`src/rtl/arp_tx_frame.sv`:
```
// arp_tx_frame: serialises one ARP request/reply (preamble, SFD, 60-byte frame, FCS) onto a GMII byte lane.
// Latency: first preamble byte on the cycle after the accepted i_start; o_done one cycle after the last FCS byte.
// Backpressure: none toward the PHY; upstream sees o_rdy=0 while busy and any i_start then is dropped.
//
// Ports:
//   clk, rst              byte clock, synchronous active-high reset
//   i_pkt_type, i_start   1 = request, 2 = reply; start is taken only while o_rdy = 1
//   i_sha/i_spa/i_tha/i_tpa  ARP address fields, latched on the accepted start
//   o_phy_data, o_phy_tx_en  PHY transmit byte and enable (data is 0x00 when enable is low)
//   o_rdy, o_done         idle indication, end-of-frame pulse
//
// Build option: define ARP_TX_IFG_EN to hold off o_done/o_rdy for IFG_LEN idle byte-times after the FCS.
module arp_tx_frame #(
  parameter int unsigned PREAMBLE_LEN = 7,
  parameter int unsigned IFG_LEN      = 12
) (
  input  logic        clk,
  input  logic        rst,
  input  logic [1:0]  i_pkt_type,
  input  logic        i_start,
  input  logic [47:0] i_sha,
  input  logic [31:0] i_spa,
  input  logic [47:0] i_tha,
  input  logic [31:0] i_tpa,
  output logic [7:0]  o_phy_data,
  output logic        o_phy_tx_en,
  output logic        o_rdy,
  output logic        o_done
);

  // The byte counter doubles as the IFG counter, so widen it only if IFG_LEN needs more than 7 bits.
  localparam int unsigned IfgW = $clog2(IFG_LEN + 1);
  localparam int unsigned CntW = (IfgW > 7) ? IfgW : 7;

  // Stream indices of the byte currently on the output.
  localparam logic [CntW-1:0] SfdIdx   = CntW'(PREAMBLE_LEN);
  localparam logic [CntW-1:0] FcsBase  = CntW'(PREAMBLE_LEN + 61);
  localparam logic [CntW-1:0] FrameEnd = CntW'(PREAMBLE_LEN + 65);
`ifdef ARP_TX_IFG_EN
  localparam logic [CntW-1:0] IfgLast  = CntW'(IFG_LEN);
`endif

  typedef enum logic [2:0] {
    S_IDLE,
    S_PREAMBLE,
    S_SFD,
    S_FRAME,
    S_FCS,
    S_IFG
  } state_t;

  // state_q names the phase of the byte currently being driven; cnt_q is its index in the stream.
  state_t          state_q;
  logic [CntW-1:0] cnt_q;
  logic [31:0]     crc_q;
  logic            is_reply_q;
  logic [47:0]     sha_q;
  logic [31:0]     spa_q;
  logic [47:0]     tha_q;
  logic [31:0]     tpa_q;
  logic [7:0]      data_q;
  logic            tx_en_q;
  logic            rdy_q;
  logic            done_q;

  logic [CntW-1:0] cnt_d;
  int              fb_i;
  logic [7:0]      fb_d;
  logic [31:0]     crc_d;
  logic [1:0]      fcs_sel;
  logic [7:0]      fcs_d;
  logic            start_ok;

  // One byte of the 60-byte Ethernet+ARP frame, i = 0 is the first destination MAC byte.
  function automatic logic [7:0] frame_byte(input int i, input logic rep,
                                            input logic [47:0] sha, input logic [31:0] spa,
                                            input logic [47:0] tha, input logic [31:0] tpa);
    logic [7:0] b;
    b = 8'h00;
    if (i < 6) begin
      b = rep ? 8'(tha >> (8 * (5 - i))) : 8'hFF;
    end else if (i < 12) begin
      b = 8'(sha >> (8 * (11 - i)));
    end else if (i < 22) begin
      case (i)
        12:      b = 8'h08;
        13:      b = 8'h06;
        14:      b = 8'h00;
        15:      b = 8'h01;
        16:      b = 8'h08;
        17:      b = 8'h00;
        18:      b = 8'h06;
        19:      b = 8'h04;
        20:      b = 8'h00;
        default: b = rep ? 8'h02 : 8'h01;
      endcase
    end else if (i < 28) begin
      b = 8'(sha >> (8 * (27 - i)));
    end else if (i < 32) begin
      b = 8'(spa >> (8 * (31 - i)));
    end else if (i < 38) begin
      b = rep ? 8'(tha >> (8 * (37 - i))) : 8'h00;
    end else if (i < 42) begin
      b = 8'(tpa >> (8 * (41 - i)));
    end
    return b;
  endfunction

  // Reflected CRC-32 advanced by one byte, data bits consumed LSB first.
  function automatic logic [31:0] crc_byte(input logic [31:0] crc_in, input logic [7:0] d);
    logic [31:0] c;
    c = crc_in ^ {24'h000000, d};
    for (int k = 0; k < 8; k++) begin
      c = c[0] ? ((c >> 1) ^ 32'hEDB88320) : (c >> 1);
    end
    return c;
  endfunction

  always_comb begin
    cnt_d    = cnt_q + CntW'(1);
    fb_i     = int'(cnt_d) - int'(PREAMBLE_LEN) - 1;
    fb_d     = frame_byte(fb_i, is_reply_q, sha_q, spa_q, tha_q, tpa_q);
    crc_d    = crc_byte(crc_q, fb_d);
    // FCS goes out low byte first as the complement of the running CRC.
    fcs_sel  = cnt_d[1:0] - FcsBase[1:0];
    fcs_d    = 8'(~crc_q >> {fcs_sel, 3'b000});
    start_ok = i_start && rdy_q && ((i_pkt_type == 2'd1) || (i_pkt_type == 2'd2));
  end

  always_ff @(posedge clk) begin
    if (rst) begin
      state_q    <= S_IDLE;
      cnt_q      <= '0;
      crc_q      <= 32'hFFFFFFFF;
      is_reply_q <= 1'b0;
      sha_q      <= '0;
      spa_q      <= '0;
      tha_q      <= '0;
      tpa_q      <= '0;
      data_q     <= 8'h00;
      tx_en_q    <= 1'b0;
      rdy_q      <= 1'b1;
      done_q     <= 1'b0;
    end else begin
      done_q <= 1'b0;
      case (state_q)
        S_IDLE: begin
          data_q  <= 8'h00;
          tx_en_q <= 1'b0;
          rdy_q   <= 1'b1;
          if (start_ok) begin
            is_reply_q <= (i_pkt_type == 2'd2);
            sha_q      <= i_sha;
            spa_q      <= i_spa;
            tha_q      <= i_tha;
            tpa_q      <= i_tpa;
            crc_q      <= 32'hFFFFFFFF;
            cnt_q      <= '0;
            data_q     <= 8'h55;
            tx_en_q    <= 1'b1;
            rdy_q      <= 1'b0;
            state_q    <= S_PREAMBLE;
          end
        end

        S_PREAMBLE: begin
          cnt_q <= cnt_d;
          if (cnt_d == SfdIdx) begin
            data_q  <= 8'hD5;
            state_q <= S_SFD;
          end else begin
            data_q <= 8'h55;
          end
        end

        S_SFD: begin
          cnt_q   <= cnt_d;
          data_q  <= fb_d;
          crc_q   <= crc_d;
          state_q <= S_FRAME;
        end

        S_FRAME: begin
          cnt_q <= cnt_d;
          if (cnt_d == FcsBase) begin
            // crc_q already covers all 60 frame bytes here.
            data_q  <= fcs_d;
            state_q <= S_FCS;
          end else begin
            data_q <= fb_d;
            crc_q  <= crc_d;
          end
        end

        S_FCS: begin
          if (cnt_d == FrameEnd) begin
            data_q  <= 8'h00;
            tx_en_q <= 1'b0;
`ifdef ARP_TX_IFG_EN
            cnt_q   <= CntW'(1);
            state_q <= S_IFG;
`else
            cnt_q   <= '0;
            done_q  <= 1'b1;
            rdy_q   <= 1'b1;
            state_q <= S_IDLE;
`endif
          end else begin
            cnt_q  <= cnt_d;
            data_q <= fcs_d;
          end
        end

`ifdef ARP_TX_IFG_EN
        S_IFG: begin
          // cnt_q counts IFG cycles 1..IFG_LEN; the release lands one cycle after the last one.
          if (cnt_q == IfgLast) begin
            cnt_q   <= '0;
            done_q  <= 1'b1;
            rdy_q   <= 1'b1;
            state_q <= S_IDLE;
          end else begin
            cnt_q <= cnt_d;
          end
        end
`endif

        default: begin
          cnt_q   <= '0;
          data_q  <= 8'h00;
          tx_en_q <= 1'b0;
          rdy_q   <= 1'b1;
          state_q <= S_IDLE;
        end
      endcase
    end
  end

  assign o_phy_data  = data_q;
  assign o_phy_tx_en = tx_en_q;
  assign o_rdy       = rdy_q;
  assign o_done      = done_q;

endmodule
```
`config.mk`:
```
export PLATFORM = asap7
export DESIGN_NAME = arp_tx_frame
export DESIGN_NICKNAME = d
export VERILOG_FILES = /design/src/rtl/arp_tx_frame.sv
export SDC_FILE = /design/constraint.sdc
export NUM_CORES = 1
export LEC_CHECK = 0
export ABC_AREA = 1
export CELL_PAD_IN_SITES_DETAIL_PLACEMENT = 1
export CELL_PAD_IN_SITES_GLOBAL_PLACEMENT = 2
export CORE_ASPECT_RATIO = 1.75
export CORE_UTILIZATION = 41
export CORNER = BC
export CTS_CLUSTER_SIZE = 30
export DETAILED_ROUTE_END_ITERATION = 10
export DONT_BUFFER_PORTS = 1
export PLACE_DENSITY = 0.94
export SKIP_CTS_REPAIR_TIMING = 1
export SLEW_MARGIN = 5
export SYNTH_ARGS = -nofsm -noshare
export SYNTH_HDL_FRONTEND = slang
export SYNTH_SLANG_ARGS = --single-unit
```
`constraint.sdc`:
```
# times in ps, capacitances in fF
create_clock -name clk -period 540 [get_ports clk]
set_input_delay 54 -clock clk [delete_from_list [all_inputs] [get_ports clk]]
set_output_delay 54 -clock clk [all_outputs]
set_load 5 [all_outputs]
```
`asap7_excerpts/config.mk`:
```
# Some lines of asap7/config.mk
# The design's config.mk overrides what is set with ?=.
export DONT_USE_CELLS          = *x1p*_ASAP7* *xp*_ASAP7*
export DONT_USE_CELLS          += SDF* ICG*
export MIN_ROUTING_LAYER       ?= M2
export MIN_CLK_ROUTING_LAYER   ?= M4
export MAX_ROUTING_LAYER       ?= M7
```
`asap7_excerpts/tech.lef`:
```
# Some lines of asap7/lef/asap7_tech_1x_201209.lef
LAYER M1
  TYPE ROUTING ;
  DIRECTION VERTICAL ;
  PITCH 0.036 ;
  WIDTH 0.018 ;
END M1
LAYER M2
  TYPE ROUTING ;
  DIRECTION HORIZONTAL ;
  WIDTH 0.018 ;
  PITCH 0.045 0.036 ;
END M2
LAYER M3
  TYPE ROUTING ;
  DIRECTION VERTICAL ;
  PITCH 0.036 ;
  WIDTH 0.018 ;
END M3
LAYER M4
  TYPE ROUTING ;
  DIRECTION HORIZONTAL ;
  PITCH 0.048 ;
  WIDTH 0.024 ;
END M4
LAYER M5
  TYPE ROUTING ;
  DIRECTION VERTICAL ;
  PITCH 0.048 ;
  WIDTH 0.024 ;
END M5
LAYER M6
  TYPE ROUTING ;
  DIRECTION HORIZONTAL ;
  PITCH 0.064 ;
  WIDTH 0.032 ;
END M6
LAYER M7
  TYPE ROUTING ;
  DIRECTION VERTICAL ;
  PITCH 0.064 ;
  WIDTH 0.032 ;
  TYPE ROUTING ;
  DIRECTION VERTICAL ;
END M7
# Some lines of asap7/lef/asap7sc7p5t_28_R_1x_220121a.lef
SITE asap7sc7p5t
  CLASS CORE ;
  SIZE 0.054 BY 0.270 ;
END asap7sc7p5t
```
`asap7_excerpts/setRC.tcl`:
```
# Some lines of asap7/setRC.tcl
# Resistance in kohm and capacitance in fF, per um of wire. Final timing uses extracted values instead.
set_layer_rc -layer M2 -resistance 4.62311E-02 -capacitance 1.84542E-01
set_layer_rc -layer M3 -resistance 3.63251E-02 -capacitance 1.53955E-01
set_layer_rc -layer M4 -resistance 2.03083E-02 -capacitance 1.89434E-01
set_layer_rc -layer M5 -resistance 1.93005E-02 -capacitance 1.71593E-01
set_layer_rc -layer M6 -resistance 1.18619E-02 -capacitance 1.76146E-01
set_layer_rc -layer M7 -resistance 1.25311E-02 -capacitance 1.47030E-01
set_wire_rc -signal -resistance 3.23151E-02 -capacitance 1.73323E-01
set_wire_rc -clock -resistance 5.13971E-02 -capacitance 1.44549E-01
```
`asap7_excerpts/cells.lib`:
```
/* An excerpt, not the whole library; the values are those that the flow read. It holds, for a
   selection of cell families, the type with the most total area after synthesis of run 1. Some
   cells of the worst setup path after layout of run 1 are included. Some of that path's arcs have
   their delay table, in full. Where several tables fit an arc's edges, the slowest sets its delay;
   tables that set no delay on this path are left out. Units and nominal conditions, the same in
   each file, are given once. Everything else is left out. */
/* asap7/lib/NLDM/asap7sc7p5t_AO_RVT_FF_nldm_211120.lib.gz */
library (asap7sc7p5t_AO_RVT_FF_nldm_211120) {
  delay_model : table_lookup;
  capacitive_load_unit (1,ff);
  leakage_power_unit : "1pW";
  time_unit : "1ps";
  voltage_unit : "1V";
  input_threshold_pct_fall : 50;
  input_threshold_pct_rise : 50;
  nom_temperature : 0;
  nom_voltage : 0.77;
  output_threshold_pct_fall : 50;
  output_threshold_pct_rise : 50;
  slew_lower_threshold_pct_fall : 10;
  slew_lower_threshold_pct_rise : 10;
  slew_upper_threshold_pct_fall : 90;
  slew_upper_threshold_pct_rise : 90;
  operating_conditions (PVT_0P77V_0C) {
    process : 1;
    temperature : 0;
    voltage : 0.77;
  }
  lu_table_template (delay_template_7x7_x1) {
    variable_1 : input_net_transition;
    variable_2 : total_output_net_capacitance;
  }
  cell (AOI21x1_ASAP7_75t_R) {
    area : 0.11664;
    pin (Y) {
      direction : output;
      function : "(!A1 * !B) + (!A2 * !B)";
      max_capacitance : 23.04;
      timing () {
        related_pin : "A1";
        timing_sense : negative_unate;
        timing_type : combinational;
        cell_rise (delay_template_7x7_x1) {
          index_1 ("5, 10, 20, 40, 80, 160, 320");
          index_2 ("0.36, 0.72, 1.44, 2.88, 5.76, 11.52, 23.04");
          values ( \
            "5.96814, 7.00437, 8.97875, 12.7661, 20.1556, 34.7842, 63.9627", \
            "6.90835, 8.06032, 10.0689, 13.8955, 21.3279, 36.0135, 65.1987", \
            "8.19471, 9.52115, 11.8893, 16.1288, 23.6446, 38.3999, 67.5834", \
            "10.0914, 11.7436, 14.5985, 19.5889, 28.0893, 42.9824, 72.2318", \
            "12.8026, 14.9031, 18.5292, 24.7752, 35.0048, 51.9836, 82.2085", \
            "16.9301, 19.694, 24.4606, 32.3027, 45.0723, 65.3918, 100.019", \
            "23.0616, 26.7893, 33.0203, 43.1364, 59.5542, 85.3671, 126.967" \
          );
        }
      }
    }
    pin (A1) {
      direction : input;
      capacitance : 1.23979;
      rise_capacitance : 1.22328;
      fall_capacitance : 1.23979;
    }
    pin (A2) {
      direction : input;
      capacitance : 1.08977;
      rise_capacitance : 1.08884;
      fall_capacitance : 1.08977;
    }
    pin (B) {
      direction : input;
      capacitance : 1.24162;
      rise_capacitance : 1.24162;
      fall_capacitance : 1.23913;
    }
  }
}
/* asap7/lib/NLDM/asap7sc7p5t_INVBUF_RVT_FF_nldm_220122.lib.gz */
library (asap7sc7p5t_INVBUF_RVT_FF_nldm_211120) {
  cell (INVx1_ASAP7_75t_R) {
    area : 0.04374;
    leakage_power () {
      value : 32.6162;
    }
    pin (Y) {
      direction : output;
      function : "!A";
      max_capacitance : 46.08;
    }
    pin (A) {
      direction : input;
      capacitance : 0.683716;
      rise_capacitance : 0.683678;
      fall_capacitance : 0.683716;
    }
  }
}
/* asap7/lib/NLDM/asap7sc7p5t_OA_RVT_FF_nldm_211120.lib.gz */
library (asap7sc7p5t_OA_RVT_FF_nldm_211120) {
  lu_table_template (delay_template_7x7_x1) {
    variable_1 : input_net_transition;
    variable_2 : total_output_net_capacitance;
  }
  cell (OA21x2_ASAP7_75t_R) {
    area : 0.10206;
    leakage_power () {
      value : 118.393;
    }
    pin (Y) {
      direction : output;
      function : "(A1 * B) + (A2 * B)";
      max_capacitance : 92.16;
    }
    pin (A1) {
      direction : input;
      capacitance : 0.618357;
      rise_capacitance : 0.61012;
      fall_capacitance : 0.618357;
    }
    pin (A2) {
      direction : input;
      capacitance : 0.64849;
      rise_capacitance : 0.64849;
      fall_capacitance : 0.648421;
    }
    pin (B) {
      direction : input;
      capacitance : 0.636321;
      rise_capacitance : 0.636321;
      fall_capacitance : 0.629252;
    }
  }
  cell (OAI21x1_ASAP7_75t_R) {
    area : 0.11664;
    pin (Y) {
      direction : output;
      function : "(!A1 * !A2) + (!B)";
      max_capacitance : 46.08;
      timing () {
        related_pin : "B";
        timing_sense : negative_unate;
        timing_type : combinational;
        when : "(!A1 * A2)";
        cell_fall (delay_template_7x7_x1) {
          index_1 ("5, 10, 20, 40, 80, 160, 320");
          index_2 ("0.72, 1.44, 2.88, 5.76, 11.52, 23.04, 46.08");
          values ( \
            "6.41503, 7.94793, 10.8912, 16.7177, 28.2227, 51.147, 97.0031", \
            "7.78411, 9.36725, 12.2977, 18.1639, 29.6751, 52.5956, 98.4508", \
            "9.66994, 11.7389, 15.2334, 21.1872, 32.652, 55.5896, 101.466", \
            "12.1052, 14.8063, 19.3571, 26.8192, 38.8282, 61.7045, 107.501", \
            "15.1958, 18.5703, 24.6103, 34.2527, 49.8587, 74.4561, 119.809", \
            "19.0765, 23.6156, 31.3625, 44.044, 64.2325, 95.8091, 145.462", \
            "23.9002, 29.6323, 39.6863, 56.1053, 82.5741, 124.173, 187.561" \
          );
        }
      }
    }
    pin (A1) {
      direction : input;
      capacitance : 1.23921;
      rise_capacitance : 1.23921;
      fall_capacitance : 1.22492;
    }
    pin (A2) {
      direction : input;
      capacitance : 1.07892;
      rise_capacitance : 1.07761;
      fall_capacitance : 1.07892;
    }
    pin (B) {
      direction : input;
      capacitance : 1.37889;
      rise_capacitance : 1.37827;
      fall_capacitance : 1.37889;
    }
  }
}
/* asap7/lib/NLDM/asap7sc7p5t_SIMPLE_RVT_FF_nldm_211120.lib.gz */
library (asap7sc7p5t_SIMPLE_RVT_FF_nldm_250407) {
  lu_table_template (delay_template_7x7) {
    variable_1 : input_net_transition;
    variable_2 : total_output_net_capacitance;
  }
  cell (NAND2x1_ASAP7_75t_R) {
    area : 0.08748;
    cell_leakage_power : 73.0228;
    leakage_power () {
      value : 73.0228;
    }
    pin (Y) {
      direction : output;
      function : "(!A) + (!B)";
      max_capacitance : 46.08;
    }
    pin (A) {
      direction : input;
      capacitance : 1.07898;
      rise_capacitance : 1.07898;
      fall_capacitance : 1.04531;
    }
    pin (B) {
      direction : input;
      capacitance : 1.08055;
      rise_capacitance : 1.07894;
      fall_capacitance : 1.08055;
    }
  }
  cell (NAND2x2_ASAP7_75t_R) {
    area : 0.1458;
    pin (Y) {
      direction : output;
      function : "(!A) + (!B)";
      max_capacitance : 92.16;
      timing () {
        related_pin : "B";
        timing_sense : negative_unate;
        timing_type : combinational;
        cell_rise (delay_template_7x7) {
          index_1 ("5, 10, 20, 40, 80, 160, 320");
          index_2 ("1.44, 2.88, 5.76, 11.52, 23.04, 46.08, 92.16");
          values ( \
            "6.34255, 8.44249, 12.4331, 20.1678, 35.4578, 65.9191, 126.773", \
            "7.92297, 10.0419, 14.0515, 21.8378, 37.182, 67.673, 128.519", \
            "10.1703, 12.9648, 17.418, 25.23, 40.6147, 71.1516, 132.055", \
            "13.4707, 17.103, 22.9483, 32.1045, 47.5638, 78.1597, 139.102", \
            "18.4065, 23.1983, 30.8732, 42.9056, 61.3501, 92.3147, 153.208", \
            "26.0384, 32.2279, 42.4121, 58.3301, 82.613, 119.963, 181.664", \
            "38.362, 46.5426, 59.8287, 80.7345, 113.105, 162.384, 237.035" \
          );
        }
      }
    }
    pin (A) {
      direction : input;
      capacitance : 2.09909;
      rise_capacitance : 2.09909;
      fall_capacitance : 2.03619;
    }
    pin (B) {
      direction : input;
      capacitance : 2.22176;
      rise_capacitance : 2.21795;
      fall_capacitance : 2.22176;
    }
  }
  cell (XOR2x2_ASAP7_75t_R) {
    area : 0.16038;
    cell_leakage_power : 157.72;
    leakage_power () {
      value : 157.72;
    }
    pin (Y) {
      direction : output;
      function : "(A * !B) + (!A * B)";
      max_capacitance : 92.16;
    }
    pin (A) {
      direction : input;
      capacitance : 0.995826;
      rise_capacitance : 0.918719;
      fall_capacitance : 0.995826;
    }
    pin (B) {
      direction : input;
      capacitance : 1.08174;
      rise_capacitance : 1.08174;
      fall_capacitance : 1.0752;
    }
  }
}
/* asap7/lib/NLDM/asap7sc7p5t_SEQ_RVT_FF_nldm_220123.lib */
library (asap7sc7p5t_SEQ_RVT_FF_nldm_220123) {
  cell (DFFHQNx1_ASAP7_75t_R) {
    area : 0.2916;
    leakage_power () {
      value : 150.698;
    }
    pin (QN) {
      direction : output;
      function : "IQN";
      max_capacitance : 46.08;
    }
    pin (CLK) {
      direction : input;
      capacitance : 0.52201;
      rise_capacitance : 0.517449;
      fall_capacitance : 0.52201;
    }
    pin (D) {
      direction : input;
      capacitance : 0.62135;
      rise_capacitance : 0.62135;
      fall_capacitance : 0.619256;
    }
    ff (IQN,IQNN) {
      clocked_on : "CLK";
      next_state : "!D";
    }
  }
}
```
; ---- Word-level counts from Yosys, hierarchy flattened
; Index checks and enable logic that the tools add are counted.
[word_totals]
ff_bits = 214
input_bits = 165
output_inout_bits = 11
wordCells = 126
[op_classes]
add_sub_neg = 9
order_cmp = 7
eq_ne = 23
n_shift = 7
mux = 42
n_bitwise = 12
reduce_logical = 14
[op_table]
columns = cell, n
row1 = $mux 32, 10
row2 = $shr 48x32->8, 4
row3 = $eq 32x5->1 const B, 5
row4 = $eq 32x4->1 const B, 4
row5 = $not 13->14, 8
row6 = $mux 8, 12
row7 = $pmux 32 s3, 1
row8 = $shr 32x32->8, 2
row9 = $pmux 8 s5, 1
row10 = $not 32->32, 1
row11 = $shr 32x5->8, 1
row12 = $xor 32x8->32, 1
row13 = $lt 9x7->1 const B, 3
row14 = $mux 7, 3
row15 = $pmux 7 s3, 1
row16 = $pmux 4 s5, 1
row17 = $sub 6x9->10 const A, 2
row18 = $sub 7x9->10 const A, 2
row19 = $lt 9x6->1 const B, 2
row20 = $pmux 3 s5, 1
row21 = $eq 7x7->1 const B, 2
row22 = $mux 3, 4
row23 = $ne 2x2->1 const B, 5
row24 = $sub 4x9->10 const A, 1
row25 = other kinds (25), 37

; ---- Depth between registers and ports, before layout
; Gate-level depths: netlist of run 1.
[depth]
word_depth = 31
depth_mapped = 25

; ---- Worst setup path after synthesis of run 1
; Ideal clock, no wire load.
[synth_timing]
path_type = register to register
start = register cnt_q[0]
end = register crc_q[7]
arrival_time_ps = 423.2
required_ps = 524.7
slack_ps = 101.4
path_stages_with_launch = 22
path_buffers = 1
period_less_slack_ps = 438.6
cell_sequence = DFFHQNx1 > INVx2 > NOR2x1 > BUFx2 > NOR2x2 > INVx1 > NAND2x1 > XNOR2x2 > INVx2 > NAND2x1 > INVx1 > AND2x2 > AOI211x1 > NAND3x1 > NOR2x1 > XOR2x2 > INVx1 > OAI21x1 > NAND2x1 > XOR2x2 > OAI21x1 > NAND2x1
[synth_via]
elab_chain_len = 24
[synth_rtl]
columns = element, line_no
row1 = "start, declared", 54  ; logic [CntW-1:0] cnt_q;
row2 = "start signal, assigned", 167  ; cnt_q <= cnt_d;
row3 = "start signal, assigned", 177  ; cnt_q <= cnt_d;
row4 = "start signal, assigned", 184  ; cnt_q <= cnt_d;
row5 = $add 7x1->7 (*), 120  ; cnt_d = cnt_q + CntW'(1);
row6 = $sub 7x3->8, 121  ; fb_i = int'(cnt_d) - int'(PREAMBLE_LEN) - 1;
row7 = $sub 8x2->9, 121
row8 = "$sub 7x9->10, on equally long branches", "102, 104"
row9 = $shr 48x32->8 or $shr 32x32->8 (tied branches), "102, 104"
row10 = "$mux 8, on equally long branches", "102, 103"
row11 = $mux 8, 101  ; end else if (i < 38) begin
row12 = $mux 8, 99  ; end else if (i < 32) begin
row13 = (+3 left out), n/a
row14 = $mux 8, 80  ; if (i < 6) begin
row15 = $xor 32x8->32, 112  ; c = crc_in ^ {24'h000000, d};
row16 = $mux 32 or $not 13->14 (tied branches), n/a
row17 = $mux 32 (5 in series), 114  ; c = c[0] ? ((c >> 1) ^ 32'hEDB88320) : (c >> 1);
row18 = $not 13->14 (no source line) or $mux 32 (tied branches), n/a
row19 = $mux 32 (2 in series), 114
row20 = $mux 32, 185  ; if (cnt_d == FcsBase) begin
row21 = $pmux 32 s3, 146  ; case (state_q)
row22 = "end signal, assigned", 179  ; crc_q <= crc_d;
row23 = "end signal, assigned", 191  ; crc_q <= crc_d;
row24 = "end, declared", 55  ; logic [31:0] crc_q;
; Every way passes the cells marked *; elsewhere a longest branch is shown, timed or not. The select of a mux whose other input is x is not followed.
; A chain may end at the register's enable or synchronous reset.

; ---- Worst setup path in the final report of run 1
[layout_timing]
start = register cnt_q[0]
end = register crc_q[19]
[layout_via]
elab_chain_len = 28
[layout_rtl]
columns = element, line_no
row1 = $add 7x1->7 (*), 120
row2 = $sub 7x3->8, 121
row3 = $sub 8x2->9, 121
row4 = "$sub 7x9->10, on equally long branches", "102, 104"
row5 = $shr 48x32->8 or $shr 32x32->8 (tied branches), "102, 104"
row6 = "$mux 8, on equally long branches", "102, 103"
row7 = $mux 8, 101
row8 = $mux 8, 99
row9 = (+12 left out), n/a
row10 = $not 13->14 (no source line), n/a
row11 = $mux 32, 114
row12 = $not 13->14 (no source line), n/a
row13 = $mux 32, 114
row14 = $not 13->14 (no source line), n/a
row15 = $mux 32, 114
row16 = $mux 32, 185
row17 = $pmux 32 s3, 146
; Marked as above.

; ---- Use of the excerpt's cells after synthesis of run 1
[synth_cells_by_type]
columns = lib_cell, n, total_area_um2
row1 = DFFHQNx1, 214, 62.402
row2 = OA21x2, 292, 29.802
row3 = INVx1, 247, 10.804
row4 = OAI21x1, 83, 9.681
row5 = NAND2x1, 96, 8.398
row6 = XOR2x2, 44, 7.057
row7 = AOI21x1, 58, 6.765
row8 = NAND2x2, 7, 1.021
row9 = types not in the excerpt (28), 457, 46.860
row10 = total, 1498, 182.789

; ---- Slew, load and delay along the final worst setup path of run 1
; With extracted wires. A load is pins plus wire; the timer also models wire resistance, so a delay can differ from the table's value at that load.
[layout_path_start]
path_type = register to register
launch_clk_at_ps = 62.1
[layout_path_arcs]
columns = lib_cell, pins, edges, input_wire_delay_ps, input_transition_ps, fanout, load_cap_fF, cell_delay_ps, out_arrival_ps
row1 = DFFHQNx1, CLK->QN, rise->fall, 0.0, 15.8, 2, 3.63, 46.9, 109.0
row2 = BUFx6f, A->Y, fall->fall, 0.3, 29.2, 38, 38.03, 26.3, 135.6
row3 = INVx2, A->Y, fall->rise, 1.8, 42.5, 2, 2.01, 12.7, 150.1
row4 = NOR2x1, B->Y, rise->fall, 0.2, 15.7, 4, 4.66, 18.4, 168.7
row5 = AND2x2, A->Y, fall->fall, 0.2, 29.6, 3, 3.97, 25.8, 194.7
row6 = INVx1, A->Y, fall->rise, 0.6, 14.7, 2, 2.20, 12.2, 207.5
row7 = AOI21x1, B->Y, rise->fall, 0.2, 16.9, 1, 1.11, 8.7, 216.4
row8 = NAND2x1, A->Y, fall->rise, 0.1, 15.7, 1, 1.38, 13.1, 229.5
row9 = NAND2x1, B->Y, rise->fall, 0.1, 14.9, 1, 1.39, 8.8, 238.5
row10 = AOI21x1, A1->Y, fall->rise, 0.1, 11.9, 1, 2.27, 12.6, 251.2
row11 = NOR2x2, B->Y, rise->fall, 0.2, 20.1, 10, 13.95, 22.8, 274.2
row12 = NAND2x2, B->Y, fall->rise, 4.4, 45.1, 3, 4.75, 21.7, 300.2
row13 = (+2 left out), n/a, n/a, n/a, n/a, n/a, n/a, n/a, n/a
row14 = OAI21x1, B->Y, rise->fall, 0.1, 19.7, 1, 1.15, 10.8, 354.3
row15 = OAI21x1, A2->Y, fall->rise, 0.1, 12.7, 2, 2.79, 14.7, 369.0
row16 = INVx1, A->Y, rise->fall, 0.4, 22.6, 1, 1.37, 10.2, 379.6
row17 = AOI21x1, A1->Y, fall->rise, 0.1, 12.4, 2, 2.48, 13.3, 393.0
row18 = NAND2x1, B->Y, rise->fall, 0.1, 21.7, 3, 4.71, 18.0, 411.1
row19 = NAND2x2, B->Y, fall->rise, 0.3, 28.3, 3, 4.26, 16.8, 428.1
row20 = XOR2x2, A->Y, rise->fall, 1.0, 23.2, 9, 11.34, 37.7, 466.8
row21 = INVx1, A->Y, fall->rise, 1.2, 34.4, 4, 5.28, 27.0, 495.0
row22 = OAI21x1, B->Y, rise->fall, 0.5, 38.9, 1, 1.13, 13.5, 509.0
row23 = NAND2x1, A->Y, fall->rise, 0.1, 15.9, 1, 1.22, 12.6, 521.7
row24 = OAI21x1, A2->Y, rise->fall, 0.1, 14.0, 2, 2.48, 11.4, 533.1
row25 = OAI21x1, A2->Y, fall->rise, 0.2, 34.2, 1, 0.77, 12.7, 546.0
[layout_path_end]
arrival_time_ps = 546.0
required_ps = 589.7
slack_ps = 43.7

==> results of run 1 <==
## stage by stage
stage,area [um2],utilization (%),hold slack [ps]
6_report,202.1,45.63,1.904
5_1_grt,202.1,45.63,-0.3164
4_1_cts,189.2,42.71,-11.93
3_5_place_dp,184.1,41.56,36.29
3_3_place_gp,184.1,41.56,35.96
2_1_floorplan,182.8,-,35.14
## layout by cell type (no fill, tap or decap), types with 2 or more instances in the layout
master and count:
DFFHQNx1_ASAP7_75t_R 214, BUFx8_ASAP7_75t_R 3, NAND2x2_ASAP7_75t_R 7, BUFx6f_ASAP7_75t_R 5, AOI21x1_ASAP7_75t_R 58, NOR2x2_ASAP7_75t_R 6, OR2x2_ASAP7_75t_R 3, BUFx2_ASAP7_75t_R 173
AO21x1_ASAP7_75t_R 79, NOR2x1_ASAP7_75t_R 51, XOR2x2_ASAP7_75t_R 44, INVx5_ASAP7_75t_R 2, INVx1_ASAP7_75t_R 245, AOI22x1_ASAP7_75t_R 7, OR3x1_ASAP7_75t_R 3, INVx2_ASAP7_75t_R 7
AND3x1_ASAP7_75t_R 21, BUFx12_ASAP7_75t_R 3, OA211x2_ASAP7_75t_R 31, AOI211x1_ASAP7_75t_R 3, BUFx3_ASAP7_75t_R 15, INVx3_ASAP7_75t_R 2, XNOR2x2_ASAP7_75t_R 2, BUFx16f_ASAP7_75t_R 11
OA21x2_ASAP7_75t_R 292, AO22x1_ASAP7_75t_R 42, NAND3x1_ASAP7_75t_R 14, OR4x1_ASAP7_75t_R 6, OAI21x1_ASAP7_75t_R 83, AO221x1_ASAP7_75t_R 30, AO32x1_ASAP7_75t_R 11, AND2x2_ASAP7_75t_R 35
NAND2x1_ASAP7_75t_R 96, XOR2x1_ASAP7_75t_R 4, NOR3x1_ASAP7_75t_R 6
## final timing paths
| path | start | to | slack [ps] | cells after the start |
|---|---|---|---|---|
| max | cnt_q[0] | crc_q[19] | 44 | 25 |
| min reg2reg | tpa_q[3] | tpa_q[3] | 37 | 1 |
| max reg2reg | cnt_q[0] | crc_q[19] | 44 | 25 |
| min | i_spa[30] | spa_q[30] | 2 | 2 |
## flip-flops by register name, indices dropped and copies added (netlist names)
name,cells
is_reply_q,1
o_rdy,1
spa_q,32
o_done,1
tpa_q,32
cnt_q,7
sha_q,48
state_q,3
o_phy_tx_en,1
tha_q,48
o_phy_data,8
crc_q,32
## synthesized netlist by cell type (all sizes together) (31+ instances only)
master,count,area share (%)
DFFHQN,214,34
AOI21,58,3.7
OAI21,83,5.3
NOR2,57,2.9
AO22,43,3.1
BUF,91,3.7
AND2,35,1.7
OA211,31,2.0
INV,254,6.1
OA21,292,16
AO21,80,3.8
NAND2,103,5.2
XOR2,48,4.2
## cell type report
type | instances | area, um2 | share of cell area [%]
inverter | 254 | 11.27 | 5.576
tap | 206 | 6.007 | 2.972
clock inverter | 4 | 0.6415 | 0.3174
clock buffer | 16 | 4.432 | 2.193
sequential | 214 | 62.40 | 30.87
multi-input combinational | 939 | 102.4 | 50.66
timing repair buffer | 194 | 14.97 | 7.408
## power groups by stage
stage	logic, mW	clock network, mW	registers [mW]
final	1.31	0.463	0.788
after floorplan	1.14	0	0.799
after global routing	1.35	0.480	0.792
after detailed placement	1.26	0	0.808
after global placement	1.25	0	0.807
after CTS	1.27	0.467	0.788
## logic make-up (layout without fill, tap and decap cells)
| kind of cell | count (synthesis) | count (layout) |
|---|---|---|
| compound gates | 639 | 639 |
| xor+xnor | 50 | 50 |
| buf+inv | 345 | 468 |
| flops | 214 | 214 |
| simple gates | 250 | 250 |
## per-layer routing
layer  part of all wire (%)  global-route usage [%]  routed length (um)  up-vias
M1                        -                       -                   -     5246
M2                       33                   18.51                1671     7639
M3                       55                   23.73                2772      750
M4                      7.6                   3.583                 379      121
M5                      3.8                   2.918                 190        0
M7                        0                       0                   0        -
M6                        0                       0                   0        0
==> summary by stage, run 1 <==
Status
The flow ran to the end, and the final reports show no timing, DRC or antenna violations.

Die
The initialized floorplan defines 103 standard-cell rows. The die covers 537.6 um2. In this run the count of I/O pins placed on the die edge is 176. In this run the horizontal extent of the chip is 17.96 um. Once the floorplan was initialized, standard cells occupied 41.26% of the core. Measured along the y axis, the die boundary spans 29.93 um. The core region area is 443.0 um2.

Route
Dividing the detail-routed via count by the number of cells gives 7.529. The first detailed-routing pass took 4 iterations. For this run, design rule violations remaining after detail routing come to 0. The detailed-route wire length is 5013 um.

The detail route stage leaves a number of antenna-violating nets equal to 0. The routed wirelength normalized by instance count is 2.744 um. The overall via count from detail_route is 13756. The first-iteration detailed-routing DRC count is 353.

Placed design
The worst slack at placement is 46.26 ps. The number of placed instances, taps included, is 1633. The number of port buffers is 0. The congestion estimate from routability-driven global placement came to 0.6127.

Once detailed placement completed, the half-perimeter wirelength came to 3559 um.

Final layout
The final layout net count is 1780. The area growth from synthesis to layout is 10.58%. 0 antenna diodes ended up in the layout.

The count of fill cells added during filler insertion is 2897. The share of layout cells above drive strength 1 is 39.85%. After the flow finishes, the layout carries non-filler instances totaling 1827.

Critical path
The type of the worst setup path is reg2reg. In this design, the stage delay of the slowest critical-path cell is 47 ps. Among cell families on the critical path, the largest total delay comes from simple AND/OR/NAND/NOR gates.

In this run the worst path has a maximum fanout of 38. The nature of the critical path endpoint is a flop. Data on the critical path is required at its endpoint by 590 ps.

The startpoint class of the critical path is a flop. At the worst endpoint, the arrival time is 546 ps. The number of buffer and inverter instances along the worst setup path is 5. The master of the slowest instance on the critical path is DFFHQNx1_ASAP7_75t_R.

Synthesis
The average size of a mapped cell is 0.1220 um2. The primary flip-flop cell chosen by synthesis mapping is DFFHQNx1_ASAP7_75t_R. In this run, synthesis produced a sequential element count of 214. The synthesized netlist devotes 38.26% of its cell area to compound gates. The share of the Yosys chip area taken by registers is 34.14%. The cell area after synthesis is 182.8 um2.

When the netlist entered floorplanning its net count stood at 1663. The XOR/XNOR share of the synthesized area is 4.419%. Of the total synthesized cell area, the portion taken by full adders, half adders and majority gates is 0%. The Yosys warning count is 1.

The distinct cell type count of the synthesized netlist is 36. The post-synthesis async set-or-reset flop share is 0%. The synthesized instance count is 1498. The area share of and/or/nand/nor cells after synthesis is 13.34%. The main combinational cell family by area after synthesis is compound AO/OA/AOI/OAI gates.

Pwr
The clock network accounts for 18.1% of the total power. The net switching power figure is 1.002 mW. Net switching is 39.11% of the power.

Across the VDD grid, the largest voltage drop is 0.004546 V. Internal power comes to 1.560 mW. The share of total power in sequential cells is 30.8%. In this run the static leakage power is 127.3 nW.

For this design the ratio of total power to cell area is 12670 nW/um2. The total power of the final layout is 2.561 mW. Combinational logic burns 51.1% of the power.

STA
The setup violation total in the final timing report is 0. Measured against its own limit, the worst slew margin works out to 17.11%. For the final database, setup skew stands at 7.902 ps. The share of the clock period used by the worst path is 91.91%. The actual slew at the worst max-slew pin is 265.3 ps. The final count of pins violating max slew is 0. Summed over all failing endpoints, the final setup total negative slack is 0 ps.

Setup repair after global routing left no endpoint under its margin. The upper clock frequency limit is 2015 MHz. The count of final hold-check violations is 0. The final period demand of the worst path is 496.3 ps.

The setup slack of the critical path after layout is 43.68 ps.

Worst hold path
The type of the most critical hold path is in2reg.

Clock network
The clock latency on the worst-skew pair is 65 ps. In this run the deepest clock path goes through 3 buffers. TritonCTS created 12 clock buffers. CTS saw 214 sinks.

TritonCTS built the clock tree. The cell sitting at the root of the clock tree is a BUFx8_ASAP7_75t_R. The register clock-pin slew on the reported worst setup and hold paths is 18 ps. The number of levels in the clock H-tree is 1.

Global routing
Entering global routing, the biggest net connects 135 pins. The leftover overflow at the end of global routing is 0. The first global-routing pass estimated 6893 um of wire. The overall routing resource usage is 10.15%. The via count of the first global-routing pass is 12212.

Flow run
Max-cap violations in this run came to 0.
No activity file was read; power rests on OpenSTA's default activity.
==> run 2: changes to the inputs <==
--- a/config.mk
+++ b/config.mk
@@ -9,12 +9,12 @@
 export CELL_PAD_IN_SITES_DETAIL_PLACEMENT = 1
 export CELL_PAD_IN_SITES_GLOBAL_PLACEMENT = 2
 export CORE_ASPECT_RATIO = 1.75
-export CORE_UTILIZATION = 41
+export CORE_UTILIZATION = 42
 export CORNER = BC
-export CTS_CLUSTER_SIZE = 30
+export CTS_BUF_LIST = BUFx8_ASAP7_75t_R
 export DETAILED_ROUTE_END_ITERATION = 10
 export DONT_BUFFER_PORTS = 1
-export PLACE_DENSITY = 0.94
+export PLACE_DENSITY = 0.95
 export SKIP_CTS_REPAIR_TIMING = 1
 export SLEW_MARGIN = 5
 export SYNTH_ARGS = -nofsm -noshare
==> run 2 against run 1 <==
Compared with the run above:
- wire length grew 2.1%
- register-to-register slack worse by 27 ps
- critical endpoint is now crc_q[21]
- worst hold slack better by 2.9 ps
- first-iteration DRC count shrank 6.2%
- largest power group unchanged
- sequential power hardly changed
- setup slack got worse by 27 ps
- critical path type unchanged
==> summary by stage, run 2 (same netlist as run 1, synthesis figures left out) <==
Status
The flow ran to the end, and the final reports show no timing, DRC or antenna violations.

Pwr
The maximum ir drop on the vdd rail is 0.003759 V (-17%). The power density over the cells is 12760 nW/um2 (+0.71%). The leakage power figure is 125.9 nW (-1.1%). The total power of the final layout is 2.565 mW (+0.15%).

Critical path
In this run the critical register-to-register path is launched from cnt_q[1]. The worst register-to-register path ends at crc_q[21]. The worst setup slack for register-to-register paths is 16 ps (-27 ps). The logic depth of the worst register-to-register path is 21 (-16%). The largest fanout on the critical path is 20 (-47%). The arrival time at the worst endpoint is 576 ps (+30 ps).

STA classifies the critical path startpoint as a flop. By startpoint and endpoint, the worst setup path is classified as reg2reg. The required time at the endpoint of the critical path is 592 ps (+3 ps).

STA classifies the critical path endpoint as a flop.

Final layout
The final layout net count is 1771 (-0.51%). The area taken by flip-flops and latches is 62.40 um2 (unchanged). The share of layout cells above drive strength 1 is 39.40% (-0.46 points).

The area of combinational cells with multiple inputs is 102.4 um2 (unchanged). Compared with the post-synthesis result, the final layout area differs by 9.971%. The largest registers in the layout are sha_q (48), tha_q (48). The final instance count without filler cells is 1824 (-0.16%). The count of fill cells added during filler insertion is 2828 (-2.4%). Leaving out fill and tap cells, the most frequent cells in the layout are OA21x2_ASAP7_75t_R, INVx1_ASAP7_75t_R, DFFHQNx1_ASAP7_75t_R, BUFx2_ASAP7_75t_R, NAND2x1_ASAP7_75t_R.

The number of antenna diodes is 0 (unchanged). Leaving out fill and tap cells, the most frequent cell in the layout is OA21x2_ASAP7_75t_R.

STA
The setup violation total in the final timing report came to 0 (unchanged). The upper clock frequency limit came to 1910 MHz (-5.2%). The count of final hold-check violations is 0 (unchanged). The setup slack of the critical path after layout is 16.41 ps (-27.27 ps). The final worst clock skew came to 5.219 ps (-2.683 ps).

The final count of pins violating max slew is 0 (unchanged). The final period demand of the worst path came to 523.6 ps (+27.27 ps). The actual slew at the worst max-slew pin is 181.6 ps (-83.69 ps). The relative max-transition margin was 43.26% (+26 points).

The share of the clock period used by the worst path is 96.96% (+5.0 points).

Flow run
The count of maximum capacitance violations is 0 (unchanged).

Die
The number of top-level design ports is 176 (unchanged). The core region area is 428.5 um2 (-3.3%). The initial core utilization is 42.66% (+1.4 points). The row count is 101 (-1.9%). The horizontal die dimension was 17.77 um (-1.1%). The area enclosed by the die boundary is 526.0 um2 (-2.2%). The chip height is 29.60 um (-1.1%).

Route
The DRC violation count after routing came to 0 (unchanged). The first-iteration detailed-routing DRC count is 331 (-6.2%). The detailed-routing iteration count for the pre-antenna-repair pass is 4 (unchanged).

The routed via count divided by cell count came to 7.497 (-0.43%). The detailed-route wire length is 5117 um (+2.1%). The overall via count from detail_route came to 13674 (-0.60%).

The remaining number of nets flagged by the antenna check after routing is 0 (unchanged). The routed wirelength normalized by instance count is 2.805 um (+2.2%).

Placed design
The number of port buffers is 0 (unchanged). The placer congestion estimate was 0.6588 (+7.5%). The placed wire-length estimate after detailed placement is 3595 um (+1.0%). The worst slack at placement is 21.79 ps (-24.46 ps). The number of cells in the design after placement was 1627 (-0.37%).

Worst hold path
The sink of the worst hold path is sha_q[27]. The instance count along the most critical hold path was 2 (unchanged). In this run the worst hold path is classified as in2reg. The startpoint of the worst hold path is i_sha[27].

Clock network
The maximum clock path buffer count is 3 (unchanged). The clock latency on the worst-skew pair is 64 ps (about the same). The number of CTS-inserted buffers was 24 (+12). TritonCTS built the clock tree. The number of sinks on the clock net came to 214 (unchanged). The buffer type at the clock tree root is BUFx8_ASAP7_75t_R. The register clock-pin slew on the reported worst setup and hold paths was 13 ps (-5 ps). The number of levels in the clock H-tree came to 1 (unchanged).

Global routing
The via count of the first global-routing pass is 12294 (+0.67%). The largest net degree at the start of global routing is 135 (unchanged). The leftover overflow at the end of global routing is 0 (unchanged). The overall routing resource usage is 10.53% (+0.38 points). The wire length of the first global-routing pass came to 6980 um (+1.3%).
## run 2: cell types whose count changed in the layout (fill, tap and decap cells not counted), moves of 3 or more
cell | previous run | this run
INVx1_ASAP7_75t_R | 245 | 253
INVx2_ASAP7_75t_R | 7 | 10
BUFx8_ASAP7_75t_R | 3 | 28
BUFx16f_ASAP7_75t_R | 11 | 1
BUFx2_ASAP7_75t_R | 173 | 154
BUFx12_ASAP7_75t_R | 3 | 0
## run 2: power by group
| group | total (mW) | internal [mW] | switching (mW) |
|---|---|---|---|
| Sequential | 0.791 | 0.742 | 0.0485 |
| Clock | 0.465 | 0.242 | 0.223 |
| Combinational | 1.31 | 0.577 | 0.733 |
## run 2: critical path: stages (launching register included)
cell                  delay (ps)
DFFHQNx1_ASAP7_75t_R          64
NOR2x2_ASAP7_75t_R            47
NAND2x2_ASAP7_75t_R           30
NOR2x1_ASAP7_75t_R            22
AOI21x1_ASAP7_75t_R           13
NOR2x1_ASAP7_75t_R            17
NAND2x1_ASAP7_75t_R           15
AOI21x1_ASAP7_75t_R           13
NOR2x2_ASAP7_75t_R            25
NAND2x1_ASAP7_75t_R           14
OAI21x1_ASAP7_75t_R           26
INVx2_ASAP7_75t_R             14
OAI21x1_ASAP7_75t_R           16
NOR3x1_ASAP7_75t_R            17
NAND2x1_ASAP7_75t_R           19
XOR2x2_ASAP7_75t_R            37
AOI21x1_ASAP7_75t_R           17
NOR2x1_ASAP7_75t_R            27
XOR2x2_ASAP7_75t_R            32
AND2x2_ASAP7_75t_R            16
OAI21x1_ASAP7_75t_R            8
NAND2x1_ASAP7_75t_R           12
## run 2: area by class of cell
cell class                 count  area share (%)
multi-input combinational    939           50.95
sequential                   214           31.04
timing repair buffer         173           6.644
inverter                     254           5.607
tap                          202           2.930
clock buffer                  28           2.437
clock inverter                14          0.3917
## run 2: layer usage
metal  global-route usage, %  wire length, um  share of wire, %  vias to the layer above
M5                     3.224              208               4.1                        4
M4                     4.921              429               8.4                      150
M7                    0.1809                9              0.18                        -
M3                     24.63             2834                55                      745
M1                         -                -                 -                     5236
M2                     17.89             1635                32                     7537
M6                         0                0                 0                        2
## run 2: per-stage QoR
step	TNS [ps]	cell area, um2	hold slack, ps	util (%)
floorplan	0	182.8	35.14	-
global placement	0	183.8	35.98	42.89
detailed placement	0	183.8	36.30	42.89
CTS	0	189.5	-12.88	44.21
global route	-0.5491	201.0	0.7428	46.91
finish	0	201.0	4.796	46.91
## run 2: worst max path at each step
stage	endpoint	start	slack (ps)
final	crc_q[21]	cnt_q[1]	16
after global routing	crc_q[21]	cnt_q[1]	-0.5
after CTS	crc_q[21]	cnt_q[1]	23
after detailed placement	crc_q[21]	cnt_q[1]	22
after global placement	crc_q[21]	cnt_q[1]	33
after floorplan	crc_q[7]	cnt_q[0]	101
==> run 3: changes to the inputs <==
==> constraint.sdc (replaced) <==
# times in ps, capacitances in fF
create_clock -name clk -period 540 [get_ports clk]
set_input_delay 27 -clock clk [delete_from_list [all_inputs] [get_ports clk]]
set_output_delay 27 -clock clk [all_outputs]
set_load 5 [all_outputs]
==> run 3 against run 2 <==
Compared with the run above:
- the flow now finishes with violations (hold timing)
- wire length grew 12%
- via count rose by 8.9%
- final cell count is 11% higher
- fmax rose by 0.27%
- power rose by 4.2%
- sequential share of layout area fell by 2.0 points
- register-to-register slack about the same
- first-iteration DRC count fell by 18%
- largest power group unchanged
- highest routed layer unchanged
==> summary by stage, run 3 (same netlist as run 1, synthesis figures left out) <==
Status
The final reports fail on hold timing. The flow ran to the end, but the final reports show violations.

Route
The wire length the detailed router placed on M2 is 1754 um (+7.3%). The detailed-route wire length is 5710 um (+12%). The overall via count from detail_route is 14896 (+8.9%).

The DRC violation count after routing came to 0 (unchanged). The detailed-routed wire length on M3 is 3075 um (+8.5%). The first-iteration detailed-routing DRC count is 272 (-18%). The remaining number of nets flagged by the antenna check after routing is 0 (unchanged). The routed via count divided by cell count is 7.389 (-1.4%). The routed wirelength normalized by instance count is 2.832 um (+0.96%). The uppermost metal layer occupied by signal nets is M7. The M4 wirelength from detailed routing is 568 um (+32%). The detailed-routing iteration count for the pre-antenna-repair pass is 4 (unchanged).

Global routing
The overall routing resource usage was 10.65% (+0.12 points). The largest net degree at the start of global routing is 133 (-1.5%). The wire length of the first global-routing pass is 7028 um (+0.69%). The via count of the first global-routing pass was 12300 (+0.049%).

The leftover overflow at the end of global routing came to 0 (unchanged).

Clock network
The maximum clock path buffer count is 3 (unchanged). The cell sitting at the root of the clock tree is a BUFx8_ASAP7_75t_R. The clock latency on the worst-skew pair is 65 ps (about the same). The number of CTS-inserted buffers is 24 (unchanged). The number of levels in the clock H-tree is 1 (unchanged).

The register clock-pin slew on the reported worst setup and hold paths came to 13 ps (about the same). TritonCTS built the clock tree. The number of sinks on the clock net is 214 (unchanged).

Pwr
The maximum ir drop on the vdd rail is 0.004210 V (+12%). The total power of the final layout was 2.672 mW (+4.2%). The switching fraction of total power came to 38.98% (-0.17 points). The combinational cell fraction of total power came to 51.8% (+0.8 points). The net switching power figure came to 1.042 mW (+3.7%).

The power density over the cells is 12420 nW/um2 (-2.7%). The share of power burned in the clock network was 18.5% (+0.4 points). The internal portion of total power was 1.630 mW (+4.4%).

The leakage power figure is 136.6 nW (+8.5%). The share of total power in sequential cells is 29.8% (-1.0 points).

STA
The upper clock frequency limit is 1915 MHz (+0.27%). The setup TNS came to 0 ps (unchanged). The setup slack of the critical path after layout came to 17.83 ps (+1.416 ps). The setup violation total in the final timing report is 0 (unchanged). The count of final hold-check violations is 139 (+139). The share of the clock period used by the worst path came to 96.70% (-0.26 points). The relative max-transition margin is 25.63% (-18 points). The final worst clock skew is 6.972 ps (+1.753 ps). The actual slew at the worst max-slew pin is 238.0 ps (+56.43 ps). The final period demand of the worst path is 522.2 ps (-1.416 ps). The worst hold slack is -23.32 ps (-28.11 ps). The final count of pins violating max slew is 0 (unchanged).

Die
The row count came to 101 (unchanged). The core region area is 428.5 um2 (unchanged). The number of top-level design ports is 176 (unchanged). The chip height is 29.60 um (unchanged). The area enclosed by the die boundary is 526.0 um2 (unchanged). The initial core utilization came to 42.66% (unchanged). The horizontal die dimension is 17.77 um (unchanged).

Critical path
STA classifies the critical path startpoint as a flop. The arrival time at the worst endpoint is 574 ps (-2 ps). The largest fanout on the critical path is 10 (-50%). The nature of the critical path endpoint is a flop.

The worst setup path is of the reg2reg kind. The worst setup slack for register-to-register paths is 18 ps (about the same). The worst register-to-register path begins at cnt_q[0]. In this run the critical register-to-register path is captured at crc_q[20]. The logic depth of the worst register-to-register path was 21 (unchanged).

The required time at the endpoint of the critical path came to 592 ps (about the same).

Final layout
In the final layout, the registers with the most flip-flops are sha_q (48), tha_q (48). The final layout net count is 1961 (+11%). The library cell used most frequently in the layout, excluding fill and tap cells, is BUFx2_ASAP7_75t_R. The area of combinational cells with multiple inputs is 102.5 um2 (about the same). The count of fill cells added during filler insertion was 2934 (+3.7%). Compared with the post-synthesis result, the final layout area differs by 17.72%.

The number of antenna diodes came to 0 (unchanged). The library cells used most frequently in the layout, excluding fill and tap cells, are BUFx2_ASAP7_75t_R, OA21x2_ASAP7_75t_R, INVx1_ASAP7_75t_R, DFFHQNx1_ASAP7_75t_R, NAND2x1_ASAP7_75t_R. The final instance count without filler cells is 2016 (+11%). The area taken by flip-flops and latches is 62.40 um2 (unchanged). The share of layout cells above drive strength 1 is 45.92% (+6.5 points).

Placed design
The number of cells in the design after placement is 1633 (+0.37%). The placed wire-length estimate after detailed placement was 3681 um (+2.4%). The number of port buffers is 0 (unchanged). The worst slack at placement is 20.30 ps (-1.493 ps). The placer congestion estimate is 0.6528 (-0.91%).

Flow run
The count of maximum capacitance violations is 0 (unchanged).

Worst hold path
In this run the worst hold path is classified as in2reg. The path with the worst hold slack has its endpoint at spa_q[16]. In this run the most critical hold path is launched from i_spa[16]. The instance count along the most critical hold path is 2 (unchanged).
-- run 3: how the worst max path moves through the flow --
| stage | start | end | slack, ps | cells after the start |
|---|---|---|---|---|
| after floorplan | cnt_q[0] | crc_q[7] | 101 | 21 |
| after global placement | cnt_q[0] | crc_q[20] | 31 | 21 |
| after detailed placement | cnt_q[0] | crc_q[25] | 20 | 22 |
| after CTS | cnt_q[0] | crc_q[20] | 20 | 21 |
| after global routing | cnt_q[0] | crc_q[20] | -2 | 21 |
| final | cnt_q[0] | crc_q[20] | 18 | 21 |
-- run 3: power groups by stage --
stage,logic (mW),registers [mW],clock network [mW]
after floorplan,1.14,0.799,0
after CTS,1.27,0.791,0.488
after global routing,1.43,0.798,0.513
after global placement,1.26,0.809,0
after detailed placement,1.27,0.810,0
final,1.38,0.795,0.493
-- run 3: area by class of cell --
cell class / instances / share of cell area [%]
multi-input cells: 940 / 47.63
flip-flops and latches: 214 / 29.00
repair buffers: 362 / 12.56
inverters: 254 / 5.238
well taps: 202 / 2.737
clock buffers: 30 / 2.439
clock inverters: 14 / 0.3862
-- run 3: stage by stage --
stage          utilization [%]  area [um2]
2_1_floorplan                -       182.8
3_3_place_gp             43.02       184.4
3_5_place_dp             43.02       184.4
4_1_cts                  44.44       190.4
5_1_grt                  50.21       215.2
6_report                 50.21       215.2
-- run 3: critical path, stage by stage, from the launching register on --
cell,delay (ps)
DFFHQNx1_ASAP7_75t_R,69
NOR2x2_ASAP7_75t_R,41
NAND2x2_ASAP7_75t_R,27
NOR2x1_ASAP7_75t_R,21
AOI21x1_ASAP7_75t_R,14
NOR2x1_ASAP7_75t_R,18
NAND2x1_ASAP7_75t_R,17
AOI21x1_ASAP7_75t_R,14
NOR2x2_ASAP7_75t_R,25
NAND2x1_ASAP7_75t_R,14
INVx1_ASAP7_75t_R,13
AND3x1_ASAP7_75t_R,29
NAND2x1_ASAP7_75t_R,11
NAND3x1_ASAP7_75t_R,16
XOR2x2_ASAP7_75t_R,38
INVx2_ASAP7_75t_R,12
AOI21x1_ASAP7_75t_R,19
NOR2x1_ASAP7_75t_R,25
XOR2x2_ASAP7_75t_R,30
XOR2x2_ASAP7_75t_R,21
AND2x2_ASAP7_75t_R,17
OAI21x1_ASAP7_75t_R,9
-- run 3: per-layer routing --
layer | global-route usage, % | vias up
M1 | - | 5620
M2 | 18.56 | 8094
M3 | 24.58 | 993
M4 | 4.752 | 185
M5 | 3.559 | 2
M6 | 0 | 2
M7 | 0 | -
